## config.mk

```make
export PLATFORM = ihp-sg13g2
export DESIGN_NAME = vga_timing_gen_flat
export DESIGN_NICKNAME = d
export VERILOG_FILES = /design/src/rtl/vga_timing_pkg.sv /design/src/rtl/vga_timing_gen_if.sv /design/src/rtl/vga_axis_timer.sv /design/src/rtl/vga_timing_gen.sv /design/src/flat_wrapper.sv
export SDC_FILE = /design/constraint.sdc
export NUM_CORES = 1
export LEC_CHECK = 0
export BUFFER_PORTS_ARGS = -buffer_cell sg13g2_buf_2
export CAP_MARGIN = 0
export CORE_MARGIN = 25
export CORE_UTILIZATION = 50
export DETAILED_ROUTE_END_ITERATION = 8
export PLACE_DENSITY_LB_ADDON = 0.15
export SLEW_MARGIN = 30
export SYNTH_ARGS = -nofsm -noshare
export SYNTH_HDL_FRONTEND = slang
export SYNTH_SLANG_ARGS = --single-unit
export TNS_END_PERCENT = 5
```

## constraint.sdc

```tcl
create_clock -name clk -period 3.2 [get_ports clk]
set_input_delay 0.16 -clock clk [delete_from_list [all_inputs] [get_ports clk]]
set_output_delay 0.16 -clock clk [all_outputs]
set_load 0.02 [all_outputs]
```

## src/rtl/vga_timing_pkg.sv

```systemverilog
`default_nettype none
// ============================================================================
//  Module   : vga_timing_pkg
//  Brief    : Axis timing descriptor, total-length helper and standard modes
//  Revision : 1.0 - initial release
// ============================================================================
package vga_timing_pkg;

  // One raster axis: visible span, front porch, sync pulse, back porch, pulse level
  typedef struct packed {
    int unsigned active;
    int unsigned fp;
    int unsigned sync;
    int unsigned bp;
    logic        pol;
  } axis_cfg_t;

  localparam int unsigned AXIS_H = 0;
  localparam int unsigned AXIS_V = 1;

  // Full period of an axis in pixels (H) or lines (V)
  function automatic int unsigned axis_total(input axis_cfg_t cfg);
    return cfg.active + cfg.fp + cfg.sync + cfg.bp;
  endfunction

  // Standard modes, indexed by AXIS_H / AXIS_V
  localparam axis_cfg_t [1:0] VGA_640x480 = '{
    '{active: 480, fp: 10, sync: 2,   bp: 33, pol: 1'b0},
    '{active: 640, fp: 16, sync: 96,  bp: 48, pol: 1'b0}
  };
  localparam axis_cfg_t [1:0] SVGA_800x600 = '{
    '{active: 600, fp: 1,  sync: 4,   bp: 23, pol: 1'b1},
    '{active: 800, fp: 40, sync: 128, bp: 88, pol: 1'b1}
  };

endpackage
`default_nettype wire

```

## src/rtl/vga_timing_gen_if.sv

```systemverilog
`default_nettype none
// ============================================================================
//  Module   : vga_timing_gen_if
//  Brief    : Run control and raster outputs of the VGA timing generator
//  Revision : 1.0 - initial release
// ============================================================================
interface vga_timing_gen_if #(
  parameter int unsigned H_BITS = 10,
  parameter int unsigned V_BITS = 10
);
  logic              en;
  logic              pix_tick;
  logic              h_sync;
  logic              v_sync;
  logic              disp_ena;
  logic              n_blank;
  logic              n_sync;
  logic [H_BITS-1:0] col;
  logic [V_BITS-1:0] row;
  logic              line_start;
  logic              frame_start;

  // Generator side
  modport master (
    input  en,
    output pix_tick, h_sync, v_sync, disp_ena, n_blank, n_sync,
    output col, row, line_start, frame_start
  );

  // Pixel pipeline / controller side
  modport slave (
    output en,
    input  pix_tick, h_sync, v_sync, disp_ena, n_blank, n_sync,
    input  col, row, line_start, frame_start
  );
endinterface
`default_nettype wire

```

## src/rtl/vga_axis_timer.sv

```systemverilog
`default_nettype none
// ============================================================================
//  Module   : vga_axis_timer
//  Brief    : One raster axis: wrapping position counter, wrap flag and
//             active/pulse decode of the position it will hold next edge
//  Revision : 1.0 - initial release
// ============================================================================
module vga_axis_timer
  import vga_timing_pkg::*;
#(
  parameter axis_cfg_t   CFG  = VGA_640x480[AXIS_H],
  parameter int unsigned BITS = $clog2(axis_total(CFG))
) (
  input  wire logic            clk,
  input  wire logic            rst,
  input  wire logic            adv,
  output logic      [BITS-1:0] cnt_nxt,
  output logic                 wrap,
  output logic                 active_nxt,
  output logic                 pulse_nxt
);

  localparam int unsigned     TOTAL       = axis_total(CFG);
  localparam logic [BITS-1:0] C_LAST      = BITS'(TOTAL - 1);
  localparam logic [BITS-1:0] C_ACT_END   = BITS'(CFG.active);
  localparam logic [BITS-1:0] C_PULSE_BEG = BITS'(CFG.active + CFG.fp);
  localparam logic [BITS-1:0] C_PULSE_END = BITS'(CFG.active + CFG.fp + CFG.sync);

  logic [BITS-1:0] cnt_q;
  logic [BITS-1:0] cnt_d;

  // Next position and its decode; outputs are looked at before the edge so
  // the top can register them in step with the counter
  always_comb begin
    wrap  = (cnt_q == C_LAST);
    cnt_d = cnt_q;
    if (adv) begin
      cnt_d = wrap ? '0 : cnt_q + 1'b1;
    end
    cnt_nxt    = cnt_d;
    active_nxt = (cnt_d < C_ACT_END);
    pulse_nxt  = (cnt_d >= C_PULSE_BEG) && (cnt_d < C_PULSE_END);
  end

  // Position register
  always_ff @(posedge clk) begin
    if (rst) cnt_q <= '0;
    else     cnt_q <= cnt_d;
  end

endmodule
`default_nettype wire

```

## src/rtl/vga_timing_gen.sv

```systemverilog
`default_nettype none
// ============================================================================
//  Module   : vga_timing_gen
//  Brief    : VGA raster timing generator: pixel prescaler, H/V axis timers,
//             registered sync/blank/position outputs and line/frame strobes
//  Revision : 1.0 - initial release
// ============================================================================
module vga_timing_gen
  import vga_timing_pkg::*;
#(
  parameter int unsigned H_ACTIVE = 640,
  parameter int unsigned H_FP     = 16,
  parameter int unsigned H_SYNC   = 96,
  parameter int unsigned H_BP     = 48,
  parameter int unsigned V_ACTIVE = 480,
  parameter int unsigned V_FP     = 10,
  parameter int unsigned V_SYNC   = 2,
  parameter int unsigned V_BP     = 33,
  parameter bit          H_POL    = 1'b0,
  parameter bit          V_POL    = 1'b0,
  parameter int unsigned CLK_DIV  = 1
) (
  input wire logic          clk,
  input wire logic          rst,
  vga_timing_gen_if.master  bus
);

  localparam axis_cfg_t   H_CFG    = '{active: H_ACTIVE, fp: H_FP, sync: H_SYNC, bp: H_BP, pol: H_POL};
  localparam axis_cfg_t   V_CFG    = '{active: V_ACTIVE, fp: V_FP, sync: V_SYNC, bp: V_BP, pol: V_POL};
  localparam int unsigned H_BITS   = $clog2(axis_total(H_CFG));
  localparam int unsigned V_BITS   = $clog2(axis_total(V_CFG));
  localparam int unsigned DIV_BITS = (CLK_DIV > 1) ? $clog2(CLK_DIV) : 1;
  localparam logic [DIV_BITS-1:0] C_DIV_LAST = DIV_BITS'(CLK_DIV - 1);

  if (H_ACTIVE == 0 || H_FP == 0 || H_SYNC == 0 || H_BP == 0 ||
      V_ACTIVE == 0 || V_FP == 0 || V_SYNC == 0 || V_BP == 0 || CLK_DIV < 1) begin : g_bad_cfg
    $error("vga_timing_gen: active/porch/pulse terms must be nonzero and CLK_DIV >= 1");
  end

  logic [DIV_BITS-1:0] div_q, div_d;
  logic                tick;
  logic [H_BITS-1:0]   h_cnt_nxt;
  logic [V_BITS-1:0]   v_cnt_nxt;
  logic                h_wrap, v_wrap;
  logic                h_act_nxt, v_act_nxt;
  logic                h_pulse_nxt, v_pulse_nxt;

  logic              pix_tick_q, pix_tick_d;
  logic              h_sync_q, h_sync_d;
  logic              v_sync_q, v_sync_d;
  logic              disp_ena_q, disp_ena_d;
  logic              n_blank_q, n_blank_d;
  logic              n_sync_q, n_sync_d;
  logic [H_BITS-1:0] col_q, col_d;
  logic [V_BITS-1:0] row_q, row_d;
  logic              line_start_q, line_start_d;
  logic              frame_start_q, frame_start_d;

  vga_axis_timer #(.CFG(H_CFG), .BITS(H_BITS)) u_h_axis (
    .clk        (clk),
    .rst        (rst),
    .adv        (tick),
    .cnt_nxt    (h_cnt_nxt),
    .wrap       (h_wrap),
    .active_nxt (h_act_nxt),
    .pulse_nxt  (h_pulse_nxt)
  );

  // Lines advance only on the tick that wraps the horizontal counter
  vga_axis_timer #(.CFG(V_CFG), .BITS(V_BITS)) u_v_axis (
    .clk        (clk),
    .rst        (rst),
    .adv        (tick & h_wrap),
    .cnt_nxt    (v_cnt_nxt),
    .wrap       (v_wrap),
    .active_nxt (v_act_nxt),
    .pulse_nxt  (v_pulse_nxt)
  );

  // Prescaler and output decode; non-strobe outputs only move on a tick so
  // they stay aligned with the counters they describe
  always_comb begin
    div_d = div_q;
    tick  = 1'b0;
    if (bus.en) begin
      if (div_q == C_DIV_LAST) begin
        div_d = '0;
        tick  = 1'b1;
      end else begin
        div_d = div_q + 1'b1;
      end
    end

    pix_tick_d    = tick;
    line_start_d  = tick & h_wrap;
    frame_start_d = tick & h_wrap & v_wrap;

    h_sync_d   = h_sync_q;
    v_sync_d   = v_sync_q;
    disp_ena_d = disp_ena_q;
    n_blank_d  = n_blank_q;
    n_sync_d   = n_sync_q;
    col_d      = col_q;
    row_d      = row_q;
    if (tick) begin
      h_sync_d   = h_pulse_nxt ? H_POL : ~H_POL;
      v_sync_d   = v_pulse_nxt ? V_POL : ~V_POL;
      disp_ena_d = h_act_nxt & v_act_nxt;
      n_blank_d  = h_act_nxt & v_act_nxt;
      n_sync_d   = ~(h_pulse_nxt | v_pulse_nxt);
      if (h_act_nxt) col_d = h_cnt_nxt;
      if (v_act_nxt) row_d = v_cnt_nxt;
    end
  end

  // Prescaler and output registers
  always_ff @(posedge clk) begin
    if (rst) begin
      div_q         <= '0;
      pix_tick_q    <= 1'b0;
      h_sync_q      <= ~H_POL;
      v_sync_q      <= ~V_POL;
      disp_ena_q    <= 1'b0;
      n_blank_q     <= 1'b0;
      n_sync_q      <= 1'b1;
      col_q         <= '0;
      row_q         <= '0;
      line_start_q  <= 1'b0;
      frame_start_q <= 1'b0;
    end else begin
      div_q         <= div_d;
      pix_tick_q    <= pix_tick_d;
      h_sync_q      <= h_sync_d;
      v_sync_q      <= v_sync_d;
      disp_ena_q    <= disp_ena_d;
      n_blank_q     <= n_blank_d;
      n_sync_q      <= n_sync_d;
      col_q         <= col_d;
      row_q         <= row_d;
      line_start_q  <= line_start_d;
      frame_start_q <= frame_start_d;
    end
  end

  assign bus.pix_tick    = pix_tick_q;
  assign bus.h_sync      = h_sync_q;
  assign bus.v_sync      = v_sync_q;
  assign bus.disp_ena    = disp_ena_q;
  assign bus.n_blank     = n_blank_q;
  assign bus.n_sync      = n_sync_q;
  assign bus.col         = col_q;
  assign bus.row         = row_q;
  assign bus.line_start  = line_start_q;
  assign bus.frame_start = frame_start_q;

endmodule
`default_nettype wire
```

## src/flat_wrapper.sv

```systemverilog
// flat-port wrapper written by rule: the top's interface ports become plain ports
module vga_timing_gen_flat import vga_timing_pkg::*;
#(
  parameter int unsigned H_ACTIVE = 640,
  parameter int unsigned H_FP     = 16,
  parameter int unsigned H_SYNC   = 96,
  parameter int unsigned H_BP     = 48,
  parameter int unsigned V_ACTIVE = 480,
  parameter int unsigned V_FP     = 10,
  parameter int unsigned V_SYNC   = 2,
  parameter int unsigned V_BP     = 33,
  parameter bit          H_POL    = 1'b0,
  parameter bit          V_POL    = 1'b0,
  parameter int unsigned CLK_DIV  = 1
)
  (clk, rst, bus_en, bus_pix_tick, bus_h_sync, bus_v_sync, bus_disp_ena, bus_n_blank, bus_n_sync, bus_col, bus_row, bus_line_start, bus_frame_start);
  vga_timing_gen_if bus_i ();
  input wire logic clk;
  input wire logic rst;
  input wire logic [$bits(bus_i.en)-1:0] bus_en;
  output wire logic [$bits(bus_i.pix_tick)-1:0] bus_pix_tick;
  output wire logic [$bits(bus_i.h_sync)-1:0] bus_h_sync;
  output wire logic [$bits(bus_i.v_sync)-1:0] bus_v_sync;
  output wire logic [$bits(bus_i.disp_ena)-1:0] bus_disp_ena;
  output wire logic [$bits(bus_i.n_blank)-1:0] bus_n_blank;
  output wire logic [$bits(bus_i.n_sync)-1:0] bus_n_sync;
  output wire logic [$bits(bus_i.col)-1:0] bus_col;
  output wire logic [$bits(bus_i.row)-1:0] bus_row;
  output wire logic [$bits(bus_i.line_start)-1:0] bus_line_start;
  output wire logic [$bits(bus_i.frame_start)-1:0] bus_frame_start;
  assign bus_i.en = bus_en;
  assign bus_pix_tick = bus_i.pix_tick;
  assign bus_h_sync = bus_i.h_sync;
  assign bus_v_sync = bus_i.v_sync;
  assign bus_disp_ena = bus_i.disp_ena;
  assign bus_n_blank = bus_i.n_blank;
  assign bus_n_sync = bus_i.n_sync;
  assign bus_col = bus_i.col;
  assign bus_row = bus_i.row;
  assign bus_line_start = bus_i.line_start;
  assign bus_frame_start = bus_i.frame_start;
  vga_timing_gen #(.H_ACTIVE(H_ACTIVE), .H_FP(H_FP), .H_SYNC(H_SYNC), .H_BP(H_BP), .V_ACTIVE(V_ACTIVE), .V_FP(V_FP), .V_SYNC(V_SYNC), .V_BP(V_BP), .H_POL(H_POL), .V_POL(V_POL), .CLK_DIV(CLK_DIV)) u_core (.clk(clk), .rst(rst), .bus(bus_i));
endmodule
```

==> impl_results.md <==
- Cell Int Power: about 0.9 mW
- Max-fanout violation count: 0
- Final nets: 324
- FF-to-FF End: u_core.bus.row[6]$_SDFFE_PP0P_
- Relative slew slack: 86.2%
- Max H-tree Level: 3
- Setup CP Type: reg -> reg
- DR pass1 iterations: 4
- Post-CTS Setup Inserts: 0
- Slew @ Worst Pin: 0.345 ns
- Via density: ~5.3
- Leading area contributor after synthesis: dfrbpq_1
- Grt ovf: 0
- Run status: complete, no violations
- Netlist Area Pre-Place: ~4300 µm²
- Hold crit path type: in -> reg
- Final hold vios: 0
- Tapcell Cnt: 0
- Port buffer count: 30
- Sequential fraction of the synthesis area: 53.7%
- CP max FO: 8
- Max frequency: 0.526 GHz
- Req. time, crit path: between 3 and 4 ns
- Worst Setup End Kind: flop
- Tmin final: 1.90 ns
- DR WL Metal4: 55 µm
- Vias in the first global route: 1,832
- CP startpoint kind: flop
- CTS root buf: buf_4
- Dpl cell area: 4800 µm²
- Seq pwr share: about three quarters
- CTS Buf Count: 9
- Metal2 wire length: approximately 3300 µm
- WL/cell: ~20 µm
- Hold depth: 3
- Share of the synthesized area in the top cell type: 53.7%
- Synthesis Warnings: 1
- PwrDens: 216 nW/µm²
- First-pass GRT wire length: 10,900 µm
- Area growth from synthesis to layout: 15.2%
- Most numerous cell in the Yosys netlist: dfrbpq_1
- Seq cells post-synth: 47
- VDD IR-drop max: 1280 µV
- Drt drc: 0
- Fin crit share: 59.5%
- Critical path origin: u_core.u_h_axis.cnt_q[1]$_SDFF_PP0_
- Max-cap violations: 0
- Fin. max-slew vios: 0
- Initial DRC Count: 101
- Commonest cells in the netlist: dfrbpq_1, nor2_1, mux2_1
- Worst hold start: rst
- Reg-to-reg critical path startpoint: u_core.u_h_axis.cnt_q[1]$_SDFF_PP0_
- Combinational share of power: under 10%
- Worst reg2reg path depth: 7
- Row count: 24
- Post-synthesis cell count: 236
- Core area: 8320 µm²
- Main area contributors after synthesis: dfrbpq_1, mux2_1, nor2_1
- Hold buffers post-CTS: 0
- Filler cell count in the final layout: 460
- CTS tree: built
- DIE WIDTH: 143 µm
- Chip Height: 143 µm
- RSZ-0062 raised after global routing: no
- Global Route Usage Sum: 4.86%
- Leak: between 200 and 250 nW
- Mean Syn Cell Area: 18.2 µm²
- # IOs: 31
- Initial Utilization: between 50% and 60%
- Critical path arrival: 2.02 ns
- Hold worst-path end: u_core.bus.row[6]$_SDFFE_PP0P_
- Distinct cells, synth: 31
- Clock-pin slew on the worst setup and hold paths: 0.04 ns
- Final instance area: 4940 µm²
- Sw frac: 14.1%
- Post-cts resize count: 0
- Psw: approximately 0.15 mW
- # diodes: 0
- Layout Skew: 0.00484 ns
- DIE AREA: 20,300 µm²
- Clk pwr share: 21.1%
- Via count: 1,700
- Share of layout cells above drive strength 1: 13.4%
- Main synth FF type: dfrbpq_1
- Worst skew pair latency: between 0.2 and 0.25 ns
- Detailed Place HPWL: 5200 µm
- Clock Path Buffers: 2
- Initial antenna violation count: 0
- GPL Wtd Cong: 0.497
- WL Metal3: 3140 µm
- CTS sink count: 47
- Setup violations, final: 0
- TNS Setup: 0 ns
- Antenna-violating nets left: 0
- Largest net degree at the start of global routing: 9
- R2R Setup Slk: roughly 1.3 ns
- Routed wire length: roughly 6500 µm
[registers in the layout, summed over array words and instances (netlist names)]
name / cells
u_core.bus.col: 10
u_core.bus.n_sync: 1
u_core.bus.v_sync: 1
u_core.bus.pix_tick: 1
u_core.bus.h_sync: 1
u_core.u_h_axis.cnt_q: 10
u_core.bus.line_start: 1
u_core.bus.frame_start: 1
u_core.bus.n_blank: 1
u_core.bus.row: 10
u_core.u_v_axis.cnt_q: 10
[logic make-up after synthesis]
family / count (synthesis) / synth area share [%]
AOI/OAI and AO/OA: 20 / 4.45
xor gates and xnor gates: 17 / 5.76
buffers and inverters: 26 / 5.55
DFF: 47 / 53.7
muxes: 19 / 8.09
other: 1 / 0.169
and+or+nand+nor: 106 / 22.3
[area by class of cell]
class                           instances  area (µm²)  share of cell area (%)
Multi-Input combinational cell        162        1740                    35.2
Tie cell                               47         341                    6.91
Clock buffer                            9         131                    2.65
Clock inverter                          1        5.44                   0.110
Sequential cell                        47        2300                    46.6
Timing Repair Buffer                   40         345                    6.98
Inverter                               14        76.2                    1.54
[how the worst max path moves through the flow]
stage,endpoint,slack [ns],depth (start not counted)
3_3_place_gp,u_core.bus.row[1]$_SDFFE_PP0P_,1.37,7
6_report,u_core.bus.row[6]$_SDFFE_PP0P_,1.30,7
2_1_floorplan,u_core.bus.row[4]$_SDFFE_PP0P_,1.62,7
5_1_grt,u_core.bus.row[2]$_SDFFE_PP0P_,1.08,7
3_5_place_dp,u_core.bus.row[4]$_SDFFE_PP0P_,1.31,7
4_1_cts,u_core.bus.row[2]$_SDFFE_PP0P_,1.29,7
[through the flow]
| stage | setup slack (ns) | std cells | utilization [%] | hold slack (ns) | power (mW) |
|---|---|---|---|---|---|
| finish | 1.30 | 320 | 59.4 | 0.176 | 1.07 |
| global route | 1.08 | 320 | 59.4 | 0.154 | 1.11 |
| CTS | 1.29 | 320 | 59.4 | 0.163 | 1.08 |
| detailed placement | 1.31 | 310 | 57.7 | 0.285 | 0.853 |
| global placement | 1.37 | 310 | 57.7 | 0.284 | 0.852 |
| floorplan | 1.62 | 282 | - | 0.317 | 0.845 |
[power groups by stage]
stage                     clock network (mW)  registers (mW)  logic, mW
final                                  0.225           0.801     0.0417
after global routing                   0.258           0.801     0.0477
after CTS                              0.235           0.801     0.0418
after detailed placement                   0           0.812     0.0417
after global placement                     0           0.811     0.0412
after floorplan                            0           0.814     0.0314
[critical path, cell delays in order, from the launching register on]
cell and delay (ns):
dfrbpq_1 0.22, nand4_1 0.34, nor4_2 0.29, nand3_1 0.18
mux2_2 0.20, nand3_1 0.15, buf_1 0.23, mux2_1 0.17
[cell usage in the layout, fill, tap and decap left out]
cell       n
or4_1      1
nand2_1    9
xor2_1     7
mux2_2     1
a21oi_1    9
o21ai_1    9
and3_1     1
nor2b_1   15
tiehi     47
nor2_1    33
or3_1      1
and2_1     6
or2_2      1
a221oi_1   1
nand2b_1   1
dfrbpq_1  47
nor4_2     2
xnor2_1   10
buf_4      9
buf_1     10
a21o_1     1
buf_2     30
nand3_1    7
nand3b_1   3
inv_1     15
or2_1      6
nor4_1     3
mux2_1    18
nor3_1    10
nand4_1    7
[routing by layer]
| metal | part of all wire, % | track usage, % | vias up |
|---|---|---|---|
| Metal1 | - | - | 950 |
| Metal2 | 51 | 11.6 | 739 |
| Metal3 | 48 | 8.21 | 11 |
| Metal4 | 0.84 | 0 | 0 |
| Metal5 | 0 | 0 | - |
(Power assumes the default switching activity.)
